--- config.mk ---
export PLATFORM = asap7
export DESIGN_NAME = alu_exec_stage
export DESIGN_NICKNAME = d
export VERILOG_FILES = /design/src/rtl/alu_exec_stage.sv
export SDC_FILE = /design/constraint.sdc
export NUM_CORES = 1
export LEC_CHECK = 0
export ABC_AREA = 1
export BUFFER_PORTS_ARGS = -buffer_cell BUFx2_ASAP7_75t_R
export CORE_MARGIN = 1
export CORE_UTILIZATION = 25
export CORNER = BC
export CTS_CLUSTER_SIZE = 12
export DETAILED_ROUTE_END_ITERATION = 10
export PLACE_DENSITY = 0.41
export SLEW_MARGIN = 25
export SYNTH_ARGS = -nofsm -noshare
export SYNTH_HDL_FRONTEND = slang
export SYNTH_SLANG_ARGS = --single-unit
--- constraint.sdc ---
# times in ps, capacitances in fF
create_clock -name clk -period 530 [get_ports clk]
set_input_delay 26.5 -clock clk [delete_from_list [all_inputs] [get_ports clk]]
set_output_delay 26.5 -clock clk [all_outputs]
set_load 1 [all_outputs]
--- src/rtl/alu_exec_stage.sv ---
// alu_exec_stage: execute stage between the register bank and writeback.
// Single-cycle ALU ops, bit-serial shifts and, when ALU_MUL_EN is defined,
// a 32-step shift-add multiplier. Without ALU_MUL_EN opcode 1010 is illegal.
module alu_exec_stage #(
  parameter int DATA_W  = 32,
  parameter int SHAMT_W = 5
) (
  input  logic              clk,
  input  logic              rst_n,
  input  logic              start,
  input  logic [3:0]        opcode,
  input  logic [DATA_W-1:0] source_1,
  input  logic [DATA_W-1:0] source_2,
  input  logic [3:0]        dest_in,
  output logic              busy,
  output logic              done,
  output logic [DATA_W-1:0] result,
  output logic [3:0]        dest_out,
  output logic              wr_en,
  output logic              err,
  output logic [3:0]        flags
);

  localparam logic [3:0] OP_ADD = 4'd0, OP_SUB = 4'd1, OP_AND = 4'd2,
                         OP_ORR = 4'd3, OP_EOR = 4'd4, OP_MOV = 4'd5,
                         OP_LSL = 4'd6, OP_LSR = 4'd7, OP_ASR = 4'd8,
                         OP_CMP = 4'd9, OP_MUL = 4'd10;

  typedef enum logic [1:0] {
    S_IDLE  = 2'd0,
    S_SHIFT = 2'd1,
    S_DONE  = 2'd2
`ifdef ALU_MUL_EN
    , S_MUL = 2'd3
`endif
  } state_t;

  state_t              state_q, state_d;
  logic [3:0]          op_q, op_d;
  logic [DATA_W-1:0]   a_q, a_d;      // operand A; shift value / multiplicand
  logic [DATA_W-1:0]   b_q, b_d;      // operand B; multiplier
  logic [SHAMT_W-1:0]  cnt_q, cnt_d;  // remaining shift / multiply steps
  logic                c_q, c_d;      // last bit shifted out
  logic [3:0]          dest_q, dest_d;
  logic                done_q, done_d;
  logic                wr_en_q, wr_en_d;
  logic                err_q, err_d;
  logic [DATA_W-1:0]   result_q, result_d;
  logic [3:0]          dest_out_q, dest_out_d;
  logic [3:0]          flags_q, flags_d;
`ifdef ALU_MUL_EN
  logic [DATA_W-1:0]   acc_q, acc_d;  // partial product
`endif

  logic [DATA_W:0]     add_ext, sub_ext;
  logic [DATA_W-1:0]   res;
  logic [3:0]          nf;
  logic                legal, wr;
  logic                is_shift;

  assign add_ext  = {1'b0, a_q} + {1'b0, b_q};
  assign sub_ext  = {1'b0, a_q} + {1'b0, ~b_q} + (DATA_W+1)'(1);
  assign is_shift = (opcode == OP_LSL) || (opcode == OP_LSR) || (opcode == OP_ASR);

  assign busy     = (state_q != S_IDLE);
  assign done     = done_q;
  assign wr_en    = wr_en_q;
  assign err      = err_q;
  assign result   = result_q;
  assign dest_out = dest_out_q;
  assign flags    = flags_q;

  // Next-state, datapath stepping and completion outputs.
  always_comb begin
    state_d    = state_q;
    op_d       = op_q;
    a_d        = a_q;
    b_d        = b_q;
    cnt_d      = cnt_q;
    c_d        = c_q;
    dest_d     = dest_q;
    done_d     = 1'b0;
    wr_en_d    = 1'b0;
    err_d      = 1'b0;
    result_d   = result_q;
    dest_out_d = dest_out_q;
    flags_d    = flags_q;
`ifdef ALU_MUL_EN
    acc_d      = acc_q;
`endif
    res        = '0;
    nf         = flags_q;
    legal      = 1'b1;
    wr         = 1'b1;
    case (state_q)
      S_IDLE: begin
        if (start) begin
          op_d    = opcode;
          a_d     = source_1;
          b_d     = source_2;
          dest_d  = dest_in;
          cnt_d   = source_2[SHAMT_W-1:0];
          c_d     = flags_q[1];           // zero-length shift keeps C
          state_d = S_DONE;
          if (is_shift && (source_2[SHAMT_W-1:0] != '0)) state_d = S_SHIFT;
`ifdef ALU_MUL_EN
          if (opcode == OP_MUL) begin
            state_d = S_MUL;
            cnt_d   = SHAMT_W'(DATA_W-1);
            acc_d   = '0;
          end
`endif
        end
      end
      S_SHIFT: begin
        case (op_q)
          OP_LSL:  begin c_d = a_q[DATA_W-1]; a_d = a_q << 1; end
          OP_LSR:  begin c_d = a_q[0];        a_d = a_q >> 1; end
          default: begin c_d = a_q[0];        a_d = {a_q[DATA_W-1], a_q[DATA_W-1:1]}; end
        endcase
        cnt_d = cnt_q - SHAMT_W'(1);
        if (cnt_q == SHAMT_W'(1)) state_d = S_DONE;
      end
`ifdef ALU_MUL_EN
      S_MUL: begin
        if (b_q[0]) acc_d = acc_q + a_q;
        a_d   = a_q << 1;
        b_d   = b_q >> 1;
        cnt_d = cnt_q - SHAMT_W'(1);
        if (cnt_q == '0) state_d = S_DONE;
      end
`endif
      S_DONE: begin
        case (op_q)
          OP_ADD: begin
            res   = add_ext[DATA_W-1:0];
            nf[1] = add_ext[DATA_W];
            nf[0] = (a_q[DATA_W-1] == b_q[DATA_W-1]) && (res[DATA_W-1] != a_q[DATA_W-1]);
          end
          OP_SUB, OP_CMP: begin
            res   = sub_ext[DATA_W-1:0];
            nf[1] = sub_ext[DATA_W];
            nf[0] = (a_q[DATA_W-1] != b_q[DATA_W-1]) && (res[DATA_W-1] != a_q[DATA_W-1]);
            wr    = (op_q != OP_CMP);
          end
          OP_AND: res = a_q & b_q;
          OP_ORR: res = a_q | b_q;
          OP_EOR: res = a_q ^ b_q;
          OP_MOV: res = b_q;
          OP_LSL, OP_LSR, OP_ASR: begin
            res   = a_q;
            nf[1] = c_q;
          end
`ifdef ALU_MUL_EN
          OP_MUL: res = acc_q;
`endif
          default: legal = 1'b0;
        endcase
        nf[3]      = res[DATA_W-1];
        nf[2]      = (res == '0);
        done_d     = 1'b1;
        dest_out_d = dest_q;
        state_d    = S_IDLE;
        if (legal) begin
          result_d = res;
          flags_d  = nf;
          wr_en_d  = wr;
        end else begin
          result_d = '0;
          err_d    = 1'b1;
        end
      end
      default: state_d = S_IDLE;
    endcase
  end

  // State and datapath registers; reset aborts any operation in flight.
  always_ff @(posedge clk or negedge rst_n) begin
    if (!rst_n) begin
      state_q    <= S_IDLE;
      op_q       <= '0;
      a_q        <= '0;
      b_q        <= '0;
      cnt_q      <= '0;
      c_q        <= 1'b0;
      dest_q     <= '0;
      done_q     <= 1'b0;
      wr_en_q    <= 1'b0;
      err_q      <= 1'b0;
      result_q   <= '0;
      dest_out_q <= '0;
      flags_q    <= '0;
`ifdef ALU_MUL_EN
      acc_q      <= '0;
`endif
    end else begin
      state_q    <= state_d;
      op_q       <= op_d;
      a_q        <= a_d;
      b_q        <= b_d;
      cnt_q      <= cnt_d;
      c_q        <= c_d;
      dest_q     <= dest_d;
      done_q     <= done_d;
      wr_en_q    <= wr_en_d;
      err_q      <= err_d;
      result_q   <= result_d;
      dest_out_q <= dest_out_d;
      flags_q    <= flags_d;
`ifdef ALU_MUL_EN
      acc_q      <= acc_d;
`endif
    end
  end

endmodule

--- asap7_excerpts/config.mk ---
# From asap7/config.mk (excerpt)
# The design's config.mk overrides what is set with ?=.
export DONT_USE_CELLS          = *x1p*_ASAP7* *xp*_ASAP7*
export DONT_USE_CELLS          += SDF* ICG*
export MIN_ROUTING_LAYER       ?= M2
export MIN_CLK_ROUTING_LAYER   ?= M4
export MAX_ROUTING_LAYER       ?= M7
--- asap7_excerpts/tech.lef ---
# From asap7/lef/asap7_tech_1x_201209.lef (excerpt)
LAYER M2
  TYPE ROUTING ;
  DIRECTION HORIZONTAL ;
  WIDTH 0.018 ;
  PITCH 0.045 0.036 ;
END M2
LAYER M3
  TYPE ROUTING ;
  DIRECTION VERTICAL ;
  PITCH 0.036 ;
  WIDTH 0.018 ;
END M3
LAYER M4
  TYPE ROUTING ;
  DIRECTION HORIZONTAL ;
  PITCH 0.048 ;
  WIDTH 0.024 ;
END M4
LAYER M5
  TYPE ROUTING ;
  DIRECTION VERTICAL ;
  PITCH 0.048 ;
  WIDTH 0.024 ;
END M5
LAYER M6
  TYPE ROUTING ;
  DIRECTION HORIZONTAL ;
  PITCH 0.064 ;
  WIDTH 0.032 ;
END M6
LAYER M7
  TYPE ROUTING ;
  DIRECTION VERTICAL ;
  PITCH 0.064 ;
  WIDTH 0.032 ;
  TYPE ROUTING ;
  DIRECTION VERTICAL ;
END M7
# From asap7/lef/asap7sc7p5t_28_R_1x_220121a.lef (excerpt)
SITE asap7sc7p5t
  CLASS CORE ;
  SIZE 0.054 BY 0.270 ;
END asap7sc7p5t
--- asap7_excerpts/setRC.tcl ---
# From asap7/setRC.tcl (excerpt)
# Resistance in kohm and capacitance in fF, per um of wire. Final timing uses extracted values instead.
set_layer_rc -layer M2 -resistance 4.62311E-02 -capacitance 1.84542E-01
set_layer_rc -layer M3 -resistance 3.63251E-02 -capacitance 1.53955E-01
set_layer_rc -layer M4 -resistance 2.03083E-02 -capacitance 1.89434E-01
set_layer_rc -layer M5 -resistance 1.93005E-02 -capacitance 1.71593E-01
set_layer_rc -layer M6 -resistance 1.18619E-02 -capacitance 1.76146E-01
set_layer_rc -layer M7 -resistance 1.25311E-02 -capacitance 1.47030E-01
set_wire_rc -signal -resistance 3.23151E-02 -capacitance 1.73323E-01
set_wire_rc -clock -resistance 5.13971E-02 -capacitance 1.44549E-01
--- asap7_excerpts/cells.lib ---
/* An excerpt, not the whole library; the values are those that the flow read. Cells: for some kinds
   of gate, the type with the most total area after synthesis of run 1. It also covers part of the
   worst setup path after synthesis of run 1. Delay tables are given for some arcs of that path, cut
   to the rows and columns near its slews and loads. Where several tables fit an arc's edges, the
   slowest sets its delay; tables that set no delay on this path are left out. Units and nominal
   conditions, the same in each file, are given once. Everything else is left out. */
/* asap7/lib/NLDM/asap7sc7p5t_AO_RVT_FF_nldm_211120.lib.gz */
library (asap7sc7p5t_AO_RVT_FF_nldm_211120) {
  delay_model : table_lookup;
  capacitive_load_unit (1,ff);
  leakage_power_unit : "1pW";
  time_unit : "1ps";
  voltage_unit : "1V";
  nom_temperature : 0;
  nom_voltage : 0.77;
  operating_conditions (PVT_0P77V_0C) {
    process : 1;
    temperature : 0;
    voltage : 0.77;
  }
  lu_table_template (delay_template_7x7_x1) {
    variable_1 : input_net_transition;
    variable_2 : total_output_net_capacitance;
  }
  cell (AOI21x1_ASAP7_75t_R) {
    area : 0.11664;
    leakage_power () {
      value : 80.7926;
    }
    pin (Y) {
      direction : output;
      function : "(!A1 * !B) + (!A2 * !B)";
      max_capacitance : 23.04;
      timing () {
        related_pin : "A2";
        timing_sense : negative_unate;
        timing_type : combinational;
        cell_fall (delay_template_7x7_x1) {
          index_1 ("5, 10, 20");
          index_2 ("2.88, 5.76");
          values ( \
            "10.4532, 16.2292", \
            "11.4528, 17.2284", \
            "13.3079, 19.2672" \
          );
        }
      }
    }
    pin (A1) {
      direction : input;
      capacitance : 1.23979;
    }
    pin (A2) {
      direction : input;
      capacitance : 1.08977;
    }
    pin (B) {
      direction : input;
      capacitance : 1.24162;
    }
  }
}
/* asap7/lib/NLDM/asap7sc7p5t_INVBUF_RVT_FF_nldm_220122.lib.gz */
library (asap7sc7p5t_INVBUF_RVT_FF_nldm_211120) {
  lu_table_template (delay_template_7x7_x1) {
    variable_1 : input_net_transition;
    variable_2 : total_output_net_capacitance;
  }
  cell (INVx1_ASAP7_75t_R) {
    area : 0.04374;
    pin (Y) {
      direction : output;
      function : "!A";
      max_capacitance : 46.08;
      timing () {
        related_pin : "A";
        timing_sense : negative_unate;
        timing_type : combinational;
        cell_rise (delay_template_7x7_x1) {
          index_1 ("20, 40");
          index_2 ("0.72, 1.44, 2.88");
          values ( \
            "8.68634, 11.5546, 16.0743", \
            "11.5826, 15.3862, 21.4407" \
          );
        }
      }
    }
    pin (A) {
      direction : input;
      capacitance : 0.683716;
    }
  }
}
/* asap7/lib/NLDM/asap7sc7p5t_SIMPLE_RVT_FF_nldm_211120.lib.gz */
library (asap7sc7p5t_SIMPLE_RVT_FF_nldm_250407) {
  lu_table_template (delay_template_7x7) {
    variable_1 : input_net_transition;
    variable_2 : total_output_net_capacitance;
  }
  cell (FAx1_ASAP7_75t_R) {
    area : 0.20412;
    pin (CON) {
      direction : output;
      function : "(!A * !B) + (!A * !CI) + (!B * !CI)";
      max_capacitance : 46.08;
      timing () {
        related_pin : "A";
        timing_sense : negative_unate;
        timing_type : combinational;
        when : "(B * !CI)";
        cell_rise (delay_template_7x7) {
          index_1 ("10, 20");
          index_2 ("1.44, 2.88");
          values ( \
            "19.193, 26.6919", \
            "21.6702, 29.188" \
          );
        }
      }
    }
    pin (SN) {
      direction : output;
      function : "(A * B * !CI) + (A * !B * CI) + (!A * B * CI) + (!A * !B * !CI)";
      max_capacitance : 46.08;
    }
    pin (A) {
      direction : input;
      capacitance : 2.04328;
    }
    pin (B) {
      direction : input;
      capacitance : 2.24198;
    }
    pin (CI) {
      direction : input;
      capacitance : 1.65129;
    }
  }
  cell (NAND2x1_ASAP7_75t_R) {
    area : 0.08748;
    pin (Y) {
      direction : output;
      function : "(!A) + (!B)";
      max_capacitance : 46.08;
      timing () {
        related_pin : "A";
        timing_sense : negative_unate;
        timing_type : combinational;
        cell_rise (delay_template_7x7) {
          index_1 ("5, 10, 20");
          index_2 ("0.72, 1.44, 2.88");
          values ( \
            "7.75494, 9.7572, 13.6493", \
            "9.39398, 11.4082, 15.3268", \
            "12.2943, 14.6909, 18.764" \
          );
        }
      }
    }
    pin (A) {
      direction : input;
      capacitance : 1.07898;
    }
    pin (B) {
      direction : input;
      capacitance : 1.08055;
    }
  }
  cell (NOR2x1_ASAP7_75t_R) {
    area : 0.08748;
    cell_leakage_power : 45.8729;
    leakage_power () {
      value : 45.8729;
    }
    pin (Y) {
      direction : output;
      function : "(!A * !B)";
      max_capacitance : 46.08;
      timing () {
        related_pin : "B";
        timing_sense : negative_unate;
        timing_type : combinational;
        cell_rise (delay_template_7x7) {
          index_1 ("10, 20");
          index_2 ("0.72, 1.44");
          values ( \
            "7.35075, 9.4301", \
            "9.11875, 11.9025" \
          );
        }
      }
    }
    pin (A) {
      direction : input;
      capacitance : 1.08944;
    }
    pin (B) {
      direction : input;
      capacitance : 1.10419;
    }
  }
}
/* asap7/lib/NLDM/asap7sc7p5t_SEQ_RVT_FF_nldm_220123.lib */
library (asap7sc7p5t_SEQ_RVT_FF_nldm_220123) {
  lu_table_template (delay_template_7x7) {
    variable_1 : input_net_transition;
    variable_2 : total_output_net_capacitance;
  }
  cell (DFFASRHQNx1_ASAP7_75t_R) {
    area : 0.37908;
    leakage_power () {
      value : 190.671;
    }
    pin (QN) {
      direction : output;
      function : "IQN";
      max_capacitance : 46.08;
      timing () {
        related_pin : "CLK";
        timing_sense : non_unate;
        timing_type : rising_edge;
        cell_rise (delay_template_7x7) {
          index_1 ("5, 10");
          index_2 ("0.72, 1.44, 2.88, 5.76");
          values ( \
            "36.9439, 40.4758, 46.3054, 55.9834", \
            "38.459, 42.001, 47.8334, 57.5094" \
          );
        }
      }
    }
    pin (CLK) {
      direction : input;
      capacitance : 0.503152;
    }
    pin (D) {
      direction : input;
      capacitance : 0.623429;
    }
    pin (RESETN) {
      direction : input;
      capacitance : 0.802909;
    }
    pin (SETN) {
      direction : input;
      capacitance : 1.16446;
    }
    ff (IQN,IQNN) {
      clear : "!SETN";
      clocked_on : "CLK";
      next_state : "!D";
      preset : "!RESETN";
    }
  }
}
* Use of the excerpt's cells after synthesis of run 1
Instances and area:
- DFFASRHQNx1 | count 123, total area 46.627 sq um
- NOR2x1 | count 265, total area 23.182 sq um
- AOI21x1 | count 183, total area 21.345 sq um
- NAND2x1 | count 189, total area 16.534 sq um
- INVx1 | count 226, total area 9.885 sq um
- FAx1 | count 2, total area 0.408 sq um
- types not in the excerpt (39) | count 818, total area 90.760 sq um
- all cells | count 1806, total area 208.742 sq um

* Slew, load and delay along the worst setup path after synthesis of run 1
OpenSTA, ideal clock, no wires.
Launch: kind flip-flop to flip-flop, clock arrival at the launching flip-flop 0.0 ps
Arcs:
- DFFASRHQNx1 | pins CLK -> QN, edges rise -> rise, slew at the input 0.0 ps, fanout 2, load 2.62 fF, arc delay 43.7 ps, output arrival 43.7 ps
- BUFx2 | pins A -> Y, edges rise -> rise, slew at the input 25.8 ps, fanout 6, load 5.82 fF, arc delay 24.7 ps, output arrival 68.4 ps
- INVx2 | pins A -> Y, edges rise -> fall, slew at the input 20.5 ps, fanout 4, load 4.96 fF, arc delay 13.1 ps, output arrival 81.4 ps
- FAx1 | pins A -> CON, edges fall -> rise, slew at the input 16.4 ps, fanout 3, load 2.82 fF, arc delay 28.0 ps, output arrival 109.4 ps
- INVx1 | pins A -> Y, edges rise -> fall, slew at the input 48.3 ps, fanout 1, load 1.05 fF, arc delay 11.6 ps, output arrival 121.0 ps
- NAND2x1 | pins A -> Y, edges fall -> rise, slew at the input 14.9 ps, fanout 2, load 1.70 fF, arc delay 13.7 ps, output arrival 134.7 ps
- AOI21x1 | pins A2 -> Y, edges rise -> fall, slew at the input 16.8 ps, fanout 4, load 3.82 fF, arc delay 14.6 ps, output arrival 149.4 ps
- AOI21x1 | pins A2 -> Y, edges fall -> rise, slew at the input 22.3 ps, fanout 3, load 4.38 fF, arc delay 21.1 ps, output arrival 170.5 ps
- NOR2x2 | pins B -> Y, edges rise -> fall, slew at the input 31.9 ps, fanout 3, load 2.92 fF, arc delay 13.5 ps, output arrival 183.9 ps
- OAI21x1 | pins A1 -> Y, edges fall -> rise, slew at the input 15.2 ps, fanout 3, load 2.96 fF, arc delay 16.6 ps, output arrival 200.5 ps
- AOI21x1 | pins A1 -> Y, edges rise -> fall, slew at the input 24.2 ps, fanout 3, load 2.85 fF, arc delay 15.9 ps, output arrival 216.5 ps
- INVx1 | pins A -> Y, edges fall -> rise, slew at the input 20.7 ps, fanout 1, load 1.08 fF, arc delay 10.2 ps, output arrival 226.7 ps
- NAND2x1 | pins B -> Y, edges rise -> fall, slew at the input 12.2 ps, fanout 1, load 1.05 fF, arc delay 7.4 ps, output arrival 234.1 ps
- NAND2x1 | pins A -> Y, edges fall -> rise, slew at the input 9.9 ps, fanout 1, load 1.08 fF, arc delay 10.4 ps, output arrival 244.5 ps
- NAND2x1 | pins A -> Y, edges rise -> fall, slew at the input 12.2 ps, fanout 2, load 1.71 fF, arc delay 9.1 ps, output arrival 253.6 ps
- NOR2x1 | pins B -> Y, edges fall -> rise, slew at the input 12.1 ps, fanout 1, load 1.33 fF, arc delay 9.6 ps, output arrival 263.2 ps
- NAND3x1 | pins C -> Y, edges rise -> fall, slew at the input 12.6 ps, fanout 1, load 1.22 fF, arc delay 9.0 ps, output arrival 272.2 ps
- OAI21x1 | pins A1 -> Y, edges fall -> rise, slew at the input 11.7 ps, fanout 1, load 0.62 fF, arc delay 9.3 ps, output arrival 281.5 ps
At the end point: arrival 281.5 ps, required time 515.0 ps, setup slack 233.5 ps

==> results.txt, run 1 <==
FP Rows = 106
Post-synthesis sequential area ratio = 22.34%
Post-CTS Resized = 0
Number of diodes = 0
1st-iter DRT viols = 236
Simple-Gate Fraction of Synth Area = 27.74%
Crit-path slowest cell = NAND2x1
XOR/XNOR share of the synthesized area = 4.854%
Synth Instances = 1806
Main combinational cell family by area after synthesis = compound AO/OA/AOI/OAI gates
Startpoint types = register
Adder-cell share of the synthesized area = 1.327%
Number of global-route vias before repair = 15590
R2R Path Start = op_q[3]
Worst path max stage delay = 82 ps
Avg Cell Area, Syn = 0.1156 sq um
Gr ovfl total = 0
#FFs+latches synth = 123
Fraction of layout cells with a size suffix above 1 = 28.38%
Worst clock skew = 5.524 ps
Clock transition at the registers of the reported paths = 10 ps
Hold slack = 10.99 ps
Placeable Area = 825.3 sq um
Setup TNS = 0 ps
Mapped Area = 208.7 sq um
Die ar. = 954.5 sq um
Nets = 2263
Routed WL = 6.411 mm
Post-CTS setup buffer count = 0
Post-Route Utilization = 29.62%
Setup crit end kind = register
Crit. Startpoint = op_q[3]
ANT nets after route = 0
TritonCTS clock tree = built
Total GRT Usage = 8.159%
Max clock buf depth = 2
Clk Latency, worst-skew pair = 64 ps
Synth warnings = 1
Fmax = 2.673 GHz
Hold_sp = source_2[22]
Multi-input logic area = 140.3 sq um
Via count = 16870
CP cell instances = INVx1, NAND2x1, NOR2x1, NOR2x2, NAND2x1, AOI221x1, OAI21x1, NOR2x1, NAND3x1, NOR2x1, NAND2x1, NOR2x1, NAND2x1, OAI21x1
Initial core utilization = 25.29%
CP arrival = 429 ps
Hpwl dp = 5.225 mm
Largest net degree at the start of global routing = 47
CTS H-tree lvls = 4
Die Wd = 30.90 microns
Min-delay worst type = in -> reg
Clock sink count = 123
Storage element area = 46.63 sq um
Critical path fanouts, max = 22
Final Wtd Congestion = 0.5814
Worst slack, placed = 162.7 ps
MaxCap Viol Count = 0
CTS buffer count = 17
WS Path Type = reg -> reg
Setup-failing EPs final = 0
Status = complete, no violations
Area Growth Syn to Fin = 17.10%
CTS Hold Buffers Added = 221
Minimum clock period = 374.2 ps
Worst Max-Slew Pin Slew = 218.2 ps
Final Hold Viols = 0
Final WS setup = 155.8 ps
IO buf count = 118
Final period util = 70.59%
Avg WL per Cell = 2.601 microns
CP Data Required Time = 585 ps
Vias per cell = 6.845
Clk root buf = BUFx8
Fillers = 4159
Slew Viols, Final = 0
Total I/O pin count = 119
Die Ht = 30.90 microns
Max transition margin = 31.83%
Synth cell types = 45
Remaining design rule violation count = 0
RSZ-0062 raised after global routing = no
Pre-antenna DRT Iters = 4
Post-synthesis compound-gate area fraction = 33.30%
First-pass GRT wire length = 9.431 mm
==> per-stage QoR <==
stage / std cells / instance area, sq um
CTS: 2465 / 244.4
global route: 2465 / 244.4
global placement: 2212 / 221.0
finish: 2465 / 244.4
detailed placement: 2212 / 221.0
floorplan: 1928 / 214.1
==> path summary, 6_finish.rpt <==
check,endpoint,slack [ps],depth (start not counted)
min in group asynchronous,a_q[27],11,4
worst max-delay path,flags[2],156,14
worst min-delay path,b_q[22],11,5
max in group asynchronous,wr_en,411,5
worst min register to register,result[0],39,1
worst max register to register,flags[2],156,14
==> flip-flops by register name (all words and copies together) (netlist names), 2 cells and up <==
signal    count
dest_out      4
result       32
dest_q        4
flags         4
op_q          4
a_q          32
state_q       2
b_q          32
cnt_q         5
==> cells in the final DEF, fill, tap and decap left out, drive strengths merged, types with 2 or more instances in the layout <==
| master | instances |
|---|---|
| NAND3 | 17 |
| AO32 | 5 |
| INV | 258 |
| TIEHI | 123 |
| MAJ | 18 |
| OAI22 | 6 |
| XNOR2 | 21 |
| XOR2 | 42 |
| AND3 | 20 |
| AO221 | 6 |
| OA21 | 20 |
| NOR2 | 281 |
| AO22 | 2 |
| DFFASRHQN | 123 |
| NOR3 | 5 |
| NAND2 | 208 |
| OR2 | 3 |
| OAI21 | 155 |
| AO21 | 192 |
| AND2 | 75 |
| AOI221 | 12 |
| AOI22 | 38 |
| FA | 2 |
| BUF | 373 |
| OR3 | 2 |
| AOI21 | 183 |
| OA211 | 3 |
| OR5 | 2 |
==> area by class of cell <==
cell class / count / share of cell area (%)
Tap cell: 266 / 3.173
Tie cell: 123 / 2.201
Sequential cell: 123 / 19.08
Multi-Input combinational cell: 1322 / 57.41
Inverter: 248 / 4.593
Clock inverter: 10 / 0.3758
Timing Repair Buffer: 351 / 10.57
Clock buffer: 22 / 2.601
==> cell families after synthesis <==
kind of cell	count (synthesis)
xor gates and xnor gates	63
adders and majority gates	20
AOI/OAI and AO/OA	624
and+or+nand+nor	615
other	1
buffers and inverters	360
DFF	123
==> critical path, delay by kind of cell, from the launching register on <==
| family | cells | cell delay [ps] |
|---|---|---|
| compound gates | 3 | 61 |
| flops | 1 | 65 |
| buf+inv | 1 | 29 |
| simple gates | 10 | 203 |
==> cell usage after synthesis (all sizes together) <==
cell type / number / area share [%]
AND2: 75 / 3.3
AND3: 20 / 0.84
AND4: 1 / 0.049
AO21: 192 / 8.0
AO22: 2 / 0.13
AO221: 6 / 0.42
AO32: 5 / 0.28
AOI21: 183 / 10
AOI211: 1 / 0.084
AOI22: 38 / 2.7
AOI221: 12 / 1.2
BUF: 112 / 5.0
DFFASRHQN: 123 / 22
FA: 2 / 0.20
INV: 248 / 5.4
MAJ: 18 / 1.1
NAND2: 208 / 9.2
NAND3: 17 / 1.3
NOR2: 281 / 12
NOR3: 5 / 0.38
OA21: 20 / 0.98
OA211: 3 / 0.17
OA22: 1 / 0.070
OAI21: 155 / 8.7
OAI22: 6 / 0.42
OR2: 3 / 0.13
OR3: 2 / 0.091
OR4: 1 / 0.049
OR5: 2 / 0.11
TIEHI: 1 / 0.021
XNOR2: 21 / 1.6
XOR2: 42 / 3.2
==> layer usage <==
layer  wire length [microns]  track usage, %  part of all wire (%)
M3                      3032           15.92                    47
M5                       121           1.699                   1.9
M6                         0               0                     0
M4                       352           1.674                   5.5
M2                      2904           20.41                    45
M7                         0               0                     0
Power of run 1 is not shown: default switching activity piles up to over one toggle a cycle in this logic, so the estimate is an artifact.
==> inputs of run 2 (changes only) <==
--- a/config.mk
+++ b/config.mk
@@ -12,7 +12,7 @@
 export CORNER = BC
 export CTS_CLUSTER_SIZE = 12
 export DETAILED_ROUTE_END_ITERATION = 10
-export PLACE_DENSITY = 0.41
+export PLACE_DENSITY = 0.42
 export SLEW_MARGIN = 25
 export SYNTH_ARGS = -nofsm -noshare
 export SYNTH_HDL_FRONTEND = slang
==> constraint.sdc (replaced) <==
# times in ps, capacitances in fF
create_clock -name clk -period 310 [get_ports clk]
set_input_delay 15.5 -clock clk [delete_from_list [all_inputs] [get_ports clk]]
set_output_delay 15.5 -clock clk [all_outputs]
set_load 1 [all_outputs]
==> run 2 against run 1 <==
  * Critical path depth did not move
  * Worst hold slack worse by 4.1 ps
  * Register-to-register slack worse by 150 ps
  * Clock skew grew 0.51 ps
  * Flip-flop and latch count unchanged
  * Final cell count rose by 11%
==> results.txt, run 2 (same netlist as run 1, synthesis figures left out) <==
Status = complete, no violations
Final period util = 97.90% (+27 points)
TritonCTS clock tree = built
Final WS setup = 6.523 ps (-149.3 ps)
FP Rows = 106 (unchanged)
Setup crit end kind = register
Fin cells = 2726 (+11%)
Hold_sp = source_1[6]
CTS buffer count = 17 (unchanged)
Total I/O pin count = 119 (unchanged)
IO buf count = 118 (unchanged)
Remaining design rule violation count = 0 (unchanged)
Setup TNS = 0 ps (unchanged)
CP Data Required Time = 355 ps (-229 ps)
R2R Path Start = b_q[13]
Die ar. = 954.5 sq um (unchanged)
Startpoint types = register
Avg WL per Cell = 2.478 microns (-4.7%)
Routed WL = 6.756 mm (+5.4%)
GR Util M4 = 1.434% (-0.24 points)
Die Wd = 30.90 microns (unchanged)
GRT busiest layer = M2
CTS H-tree lvls = 4 (unchanged)
Max transition margin = 46.09% (+14 points)
Placed cells = 2366 (+7.0%)
Setup-failing EPs final = 0 (unchanged)
WS Path Type = reg -> reg
Min-delay worst type = in -> reg
Hpwl dp = 5.662 mm (+8.4%)
Critical path fanouts, max = 7 (-68%)
Max clock buf depth = 2 (unchanged)
Most frequent cells in the layout = BUFx2 (413), NOR2x1 (263), INVx1 (224), AO21x1 (192), NAND2x1 (188)
CP arrival = 349 ps (-80 ps)
Worst slack, placed = -4.534 ps (-167.2 ps)
1st-iter DRT viols = 244 (+3.4%)
Clk root buf = BUFx8
Die Ht = 30.90 microns (unchanged)
Most common cell after layout, fill and taps aside = BUFx2
Area after DPL = 235.3 sq um (+6.4%)
RSZ-0062 raised after global routing = yes
Vias per cell = 6.617 (-3.3%)
Clock sink count = 123 (unchanged)
Nets = 2525 (+12%)
Total GRT Usage = 8.552% (+0.39 points)
Pre-antenna DRT Iters = 4 (unchanged)
Grt M2 use = 21.47% (+1.1 points)
CP cell instances = XOR2x2, NAND2x2, INVx1, AOI21x1, OAI21x1, OAI21x1, AOI21x1, INVx1, NAND2x1, NAND2x1, NAND2x1, NOR2x1, NAND3x1, OAI21x1
Gr ovfl total = 0 (unchanged)
Worst path max stage delay = 53 ps (-29 ps)
MaxCap Viol Count = 0 (unchanged)
Clk Latency, worst-skew pair = 64 ps (about the same)
Number of global-route vias before repair = 16370 (+5.0%)
Minimum clock period = 303.5 ps (-70.68 ps)
Area Growth Syn to Fin = 28.14%
Worst clock skew = 6.037 ps (+0.5138 ps)
ANT nets after route = 0 (unchanged)
Final Hold Viols = 0 (unchanged)
Worst Max-Slew Pin Slew = 172.5 ps (-45.64 ps)
Initial core utilization = 25.29% (unchanged)
GRT M3 Usage = 16.76% (+0.84 points)
Number of diodes = 0 (unchanged)
Slew Viols, Final = 0 (unchanged)
Largest net degree at the start of global routing = 46 (-2.1%)
Via count = 18040 (+6.9%)
Placeable Area = 825.3 sq um (unchanged)
Fmax = 3.295 GHz (+23%)
Final Wtd Congestion = 0.5868 (+0.93%)
Crit. Startpoint = b_q[13]
Clock transition at the registers of the reported paths = 10 ps (about the same)
First-pass GRT wire length = 9.878 mm (+4.7%)
Final instance area = 267.5 sq um (+9.4%)
Crit-path slowest cell = DFFASRHQNx1
Fraction of layout cells with a size suffix above 1 = 36.14% (+7.8 points)
## run 2: cell types whose count changed in the layout (fill, tap and decap cells not counted), moves of 2 or more
cell	previous run	this run
BUFx3	12	183
BUFx2	338	413
BUFx6f	1	19
INVx5	6	2
BUFx12	3	5
BUFx8	3	1
INVx4	2	4
NOR2x1	265	263
NOR2x2	16	18
## run 2: layer usage
metal | up-vias | part of all wire, % | wire, microns
M7 | - | 0 | 0
M6 | 0 | 0 | 0
M5 | 2 | 2.2 | 147
M4 | 105 | 5.5 | 373
M3 | 714 | 48 | 3210
M2 | 10200 | 45 | 3024
M1 | 7013 | - | -
## run 2: final cells by class
class | count | area (sq um)
Tap cell | 266 | 7.757
Tie cell | 123 | 5.380
Fill cell | 4237 | 557.8
Clock inverter | 7 | 0.6124
Clock buffer | 24 | 6.619
Multi-Input combinational cell | 1322 | 140.5
Timing Repair Buffer | 613 | 48.74
Sequential cell | 123 | 46.63
Inverter | 248 | 11.24
## run 2: worst max-delay path: cells and delay by family, from the launching register on
family / cells / cell delay [ps]
AOI/OAI and AO/OA: 5 / 84
xor gates and xnor gates: 1 / 40
buffers and inverters: 2 / 23
DFF: 1 / 53
and+or+nand+nor: 6 / 76
## run 2: final timing paths
check                      depth (start not counted)  slack, ps    endpoint
max in group asynchronous                          6        225  result[13]
min in group asynchronous                          6         19     b_q[18]
hold reg to reg                                    1         39   result[0]
setup reg to reg                                  14          7    flags[2]
setup / recovery                                  14          7    flags[2]
hold / removal                                     6          7      a_q[6]
## run 2: per-stage QoR
stage	utilization (%)	hold WS, ps
floorplan	-	-1.404
global placement	28.51	30.24
detailed placement	28.51	30.48
CTS	32.06	0.1343
global route	32.41	4.776
finish	32.41	6.857
## run 2: what timing repair did
item | CTS | global route
setup endpoints to repair | 2 | 2
endpoints found under the hold margin | 124 | 0
resized for setup | 1 | 3
hold buffers | 294 | 0
setup buffers | 7 | 29
pin swaps | 8 | 30
Power of run 2 is left out for the same reason.
==> inputs of run 3 (changes only) <==
--- a/config.mk
+++ b/config.mk
@@ -12,7 +12,8 @@
 export CORNER = BC
 export CTS_CLUSTER_SIZE = 12
 export DETAILED_ROUTE_END_ITERATION = 10
-export PLACE_DENSITY = 0.42
+export PLACE_DENSITY = 0.41
+export RECOVER_POWER = 100
 export SLEW_MARGIN = 25
 export SYNTH_ARGS = -nofsm -noshare
 export SYNTH_HDL_FRONTEND = slang
==> constraint.sdc (replaced) <==
# times in ps, capacitances in fF
create_clock -name clk -period 330 [get_ports clk]
set_input_delay 16.5 -clock clk [delete_from_list [all_inputs] [get_ports clk]]
set_output_delay 16.5 -clock clk [all_outputs]
set_load 1 [all_outputs]
==> run 3 against run 2 <==
  * Final cell count is 3.4% lower
  * Register-to-register slack better by 5 ps
  * Clock skew is 0.25 ps higher
  * Global-route usage hardly changed
  * Sequential share of layout area is 0.65 points higher
  * Count of clock-buffer cells in the layout is 3 higher
  * Critical path type unchanged
==> results.txt, run 3 (same netlist as run 1, synthesis figures left out) <==
Initial core utilization = 25.29% (unchanged)
Routed wl M3 = 3.220 mm (+0.31%)
Fillers = 4157 (-1.9%)
Clk root buf = BUFx8
Reg2Reg Depth = 15 (+1)
MaxCap Viol Count = 0 (unchanged)
Area after DPL = 229.5 sq um (-2.4%)
Avg WL per Cell = 2.565 microns (+3.5%)
Top Metal Used = M5
Min-delay worst type = in -> reg
CP arrival = 365 ps (+16 ps)
Remaining design rule violation count = 0 (unchanged)
CTS buffer count = 17 (unchanged)
Die Ht = 30.90 microns (unchanged)
Critical path fanouts, max = 5 (-2)
Clock transition at the registers of the reported paths = 10 ps (about the same)
Final instance area = 257.8 sq um (-3.6%)
Routed WL = 6.751 mm (about the same)
Gr ovfl total = 0 (unchanged)
Max transition margin = 26.74% (-19 points)
Vias per cell = 6.700 (+1.3%)
IO buf count = 118 (unchanged)
Total GRT Usage = 8.568% (+0.016 points)
Area Growth Syn to Fin = 23.50%
Clock sink count = 123 (unchanged)
Final period util = 96.45% (-1.4 points)
Via count = 17630 (-2.2%)
First-pass GRT wire length = 9.835 mm (-0.44%)
Max clock buf depth = 2 (unchanged)
M4 wire len = 416 microns (+12%)
TritonCTS clock tree = built
Minimum clock period = 318.3 ps (+14.80 ps)
Number of diodes = 0 (unchanged)
Fraction of layout cells with a size suffix above 1 = 33.09% (-3.0 points)
Clk Latency, worst-skew pair = 64 ps (about the same)
Status = complete, no violations
Number of global-route vias before repair = 16170 (-1.2%)
Pre-antenna DRT Iters = 4 (unchanged)
Die ar. = 954.5 sq um (unchanged)
FP Rows = 106 (unchanged)
Most frequent cells in the layout = BUFx2 (431), NOR2x1 (266), INVx1 (227), NAND2x1 (193), AO21x1 (192)
ANT nets after route = 0 (unchanged)
Worst Max-Slew Pin Slew = 234.4 ps (+61.93 ps)
Hpwl dp = 5.610 mm (-0.92%)
Total I/O pin count = 119 (unchanged)
Fmax = 3.142 GHz (-4.7%)
Startpoint types = register
Worst clock skew = 6.288 ps (+0.2511 ps)
Largest net degree at the start of global routing = 46 (unchanged)
Post-Route Utilization = 31.24% (-1.2 points)
Most common cell after layout, fill and taps aside = BUFx2
WS Path Type = reg -> reg
Placeable Area = 825.3 sq um (unchanged)
Setup crit end kind = register
Post-CTS Resized = 0 (-1)
Final Wtd Congestion = 0.6074 (+3.5%)
Final Hold Viols = 0 (unchanged)
Setup-failing EPs final = 0 (unchanged)
Die Wd = 30.90 microns (unchanged)
RSZ-0062 raised after global routing = no
Slew Viols, Final = 0 (unchanged)
WHS Path Cells = 6 (unchanged)
Setup TNS = 0 ps (unchanged)
M2 wire length = 2.965 mm (-2.0%)
Nets = 2431 (-3.7%)
1st-iter DRT viols = 249 (+2.0%)
CP Data Required Time = 376 ps (+21 ps)
CTS H-tree lvls = 4 (unchanged)
## run 3: worst paths after layout
kind	slack (ps)	to	from
max	12	flags[2]	b_q[0]
min	9	a_q[28]	source_1[28]
max reg2reg	12	flags[2]	b_q[0]
min reg2reg	39	result[0]	result[0]
max in group asynchronous	196	result[8]	rst_n
min in group asynchronous	16	a_q[11]	rst_n
## run 3: final cells by class
| class | count | area (sq um) | share of cell area [%] |
|---|---|---|---|
| multi-input combinational | 1322 | 140.0 | 54.29 |
| timing repair buffer | 519 | 39.77 | 15.43 |
| tie | 123 | 5.380 | 2.087 |
| clock buffer | 27 | 6.780 | 2.630 |
| tap | 266 | 7.757 | 3.009 |
| sequential | 123 | 46.63 | 18.09 |
| inverter | 248 | 11.20 | 4.343 |
| clock inverter | 4 | 0.3208 | 0.1244 |
## run 3: worst max-delay path, cell delays in order, from the launching register on
cell and delay, ps:
DFFASRHQNx1 60, NOR2x1 22, FAx1 33, NAND2x1 20, AOI21x1 18, NAND2x2 17, INVx1 9, OAI21x1 20
NOR2x1 19, NOR2x1 12, AOI21x1 8, AOI21x1 12, NAND2x1 14, NOR2x1 12, NAND3x1 9, OAI21x1 10
## run 3: repair_timing
item,in CTS,in global routing
setup buffers,0,6
endpoints found under the hold margin,159,0
hold buffers,292,0
setup endpoints to repair,0,1
## run 3: per-layer routing
metal	vias up	global-route usage (%)
M7	-	0
M6	0	0
M5	0	1.920
M4	115	1.794
M3	767	16.94
M2	9927	21.01
M1	6825	-
## run 3: through the flow
stage / std cells / hold slack (ps) / worst slack, ps
after floorplan: 1928 / -0.4035 / 33.50
after global placement: 2303 / 28.54 / 13.00
after detailed placement: 2303 / 28.88 / 14.47
after CTS: 2626 / 1.026 / 3.137
after global routing: 2632 / 4.484 / 0.5509
final: 2632 / 8.761 / 11.72
Power of run 3 is left out for the same reason.
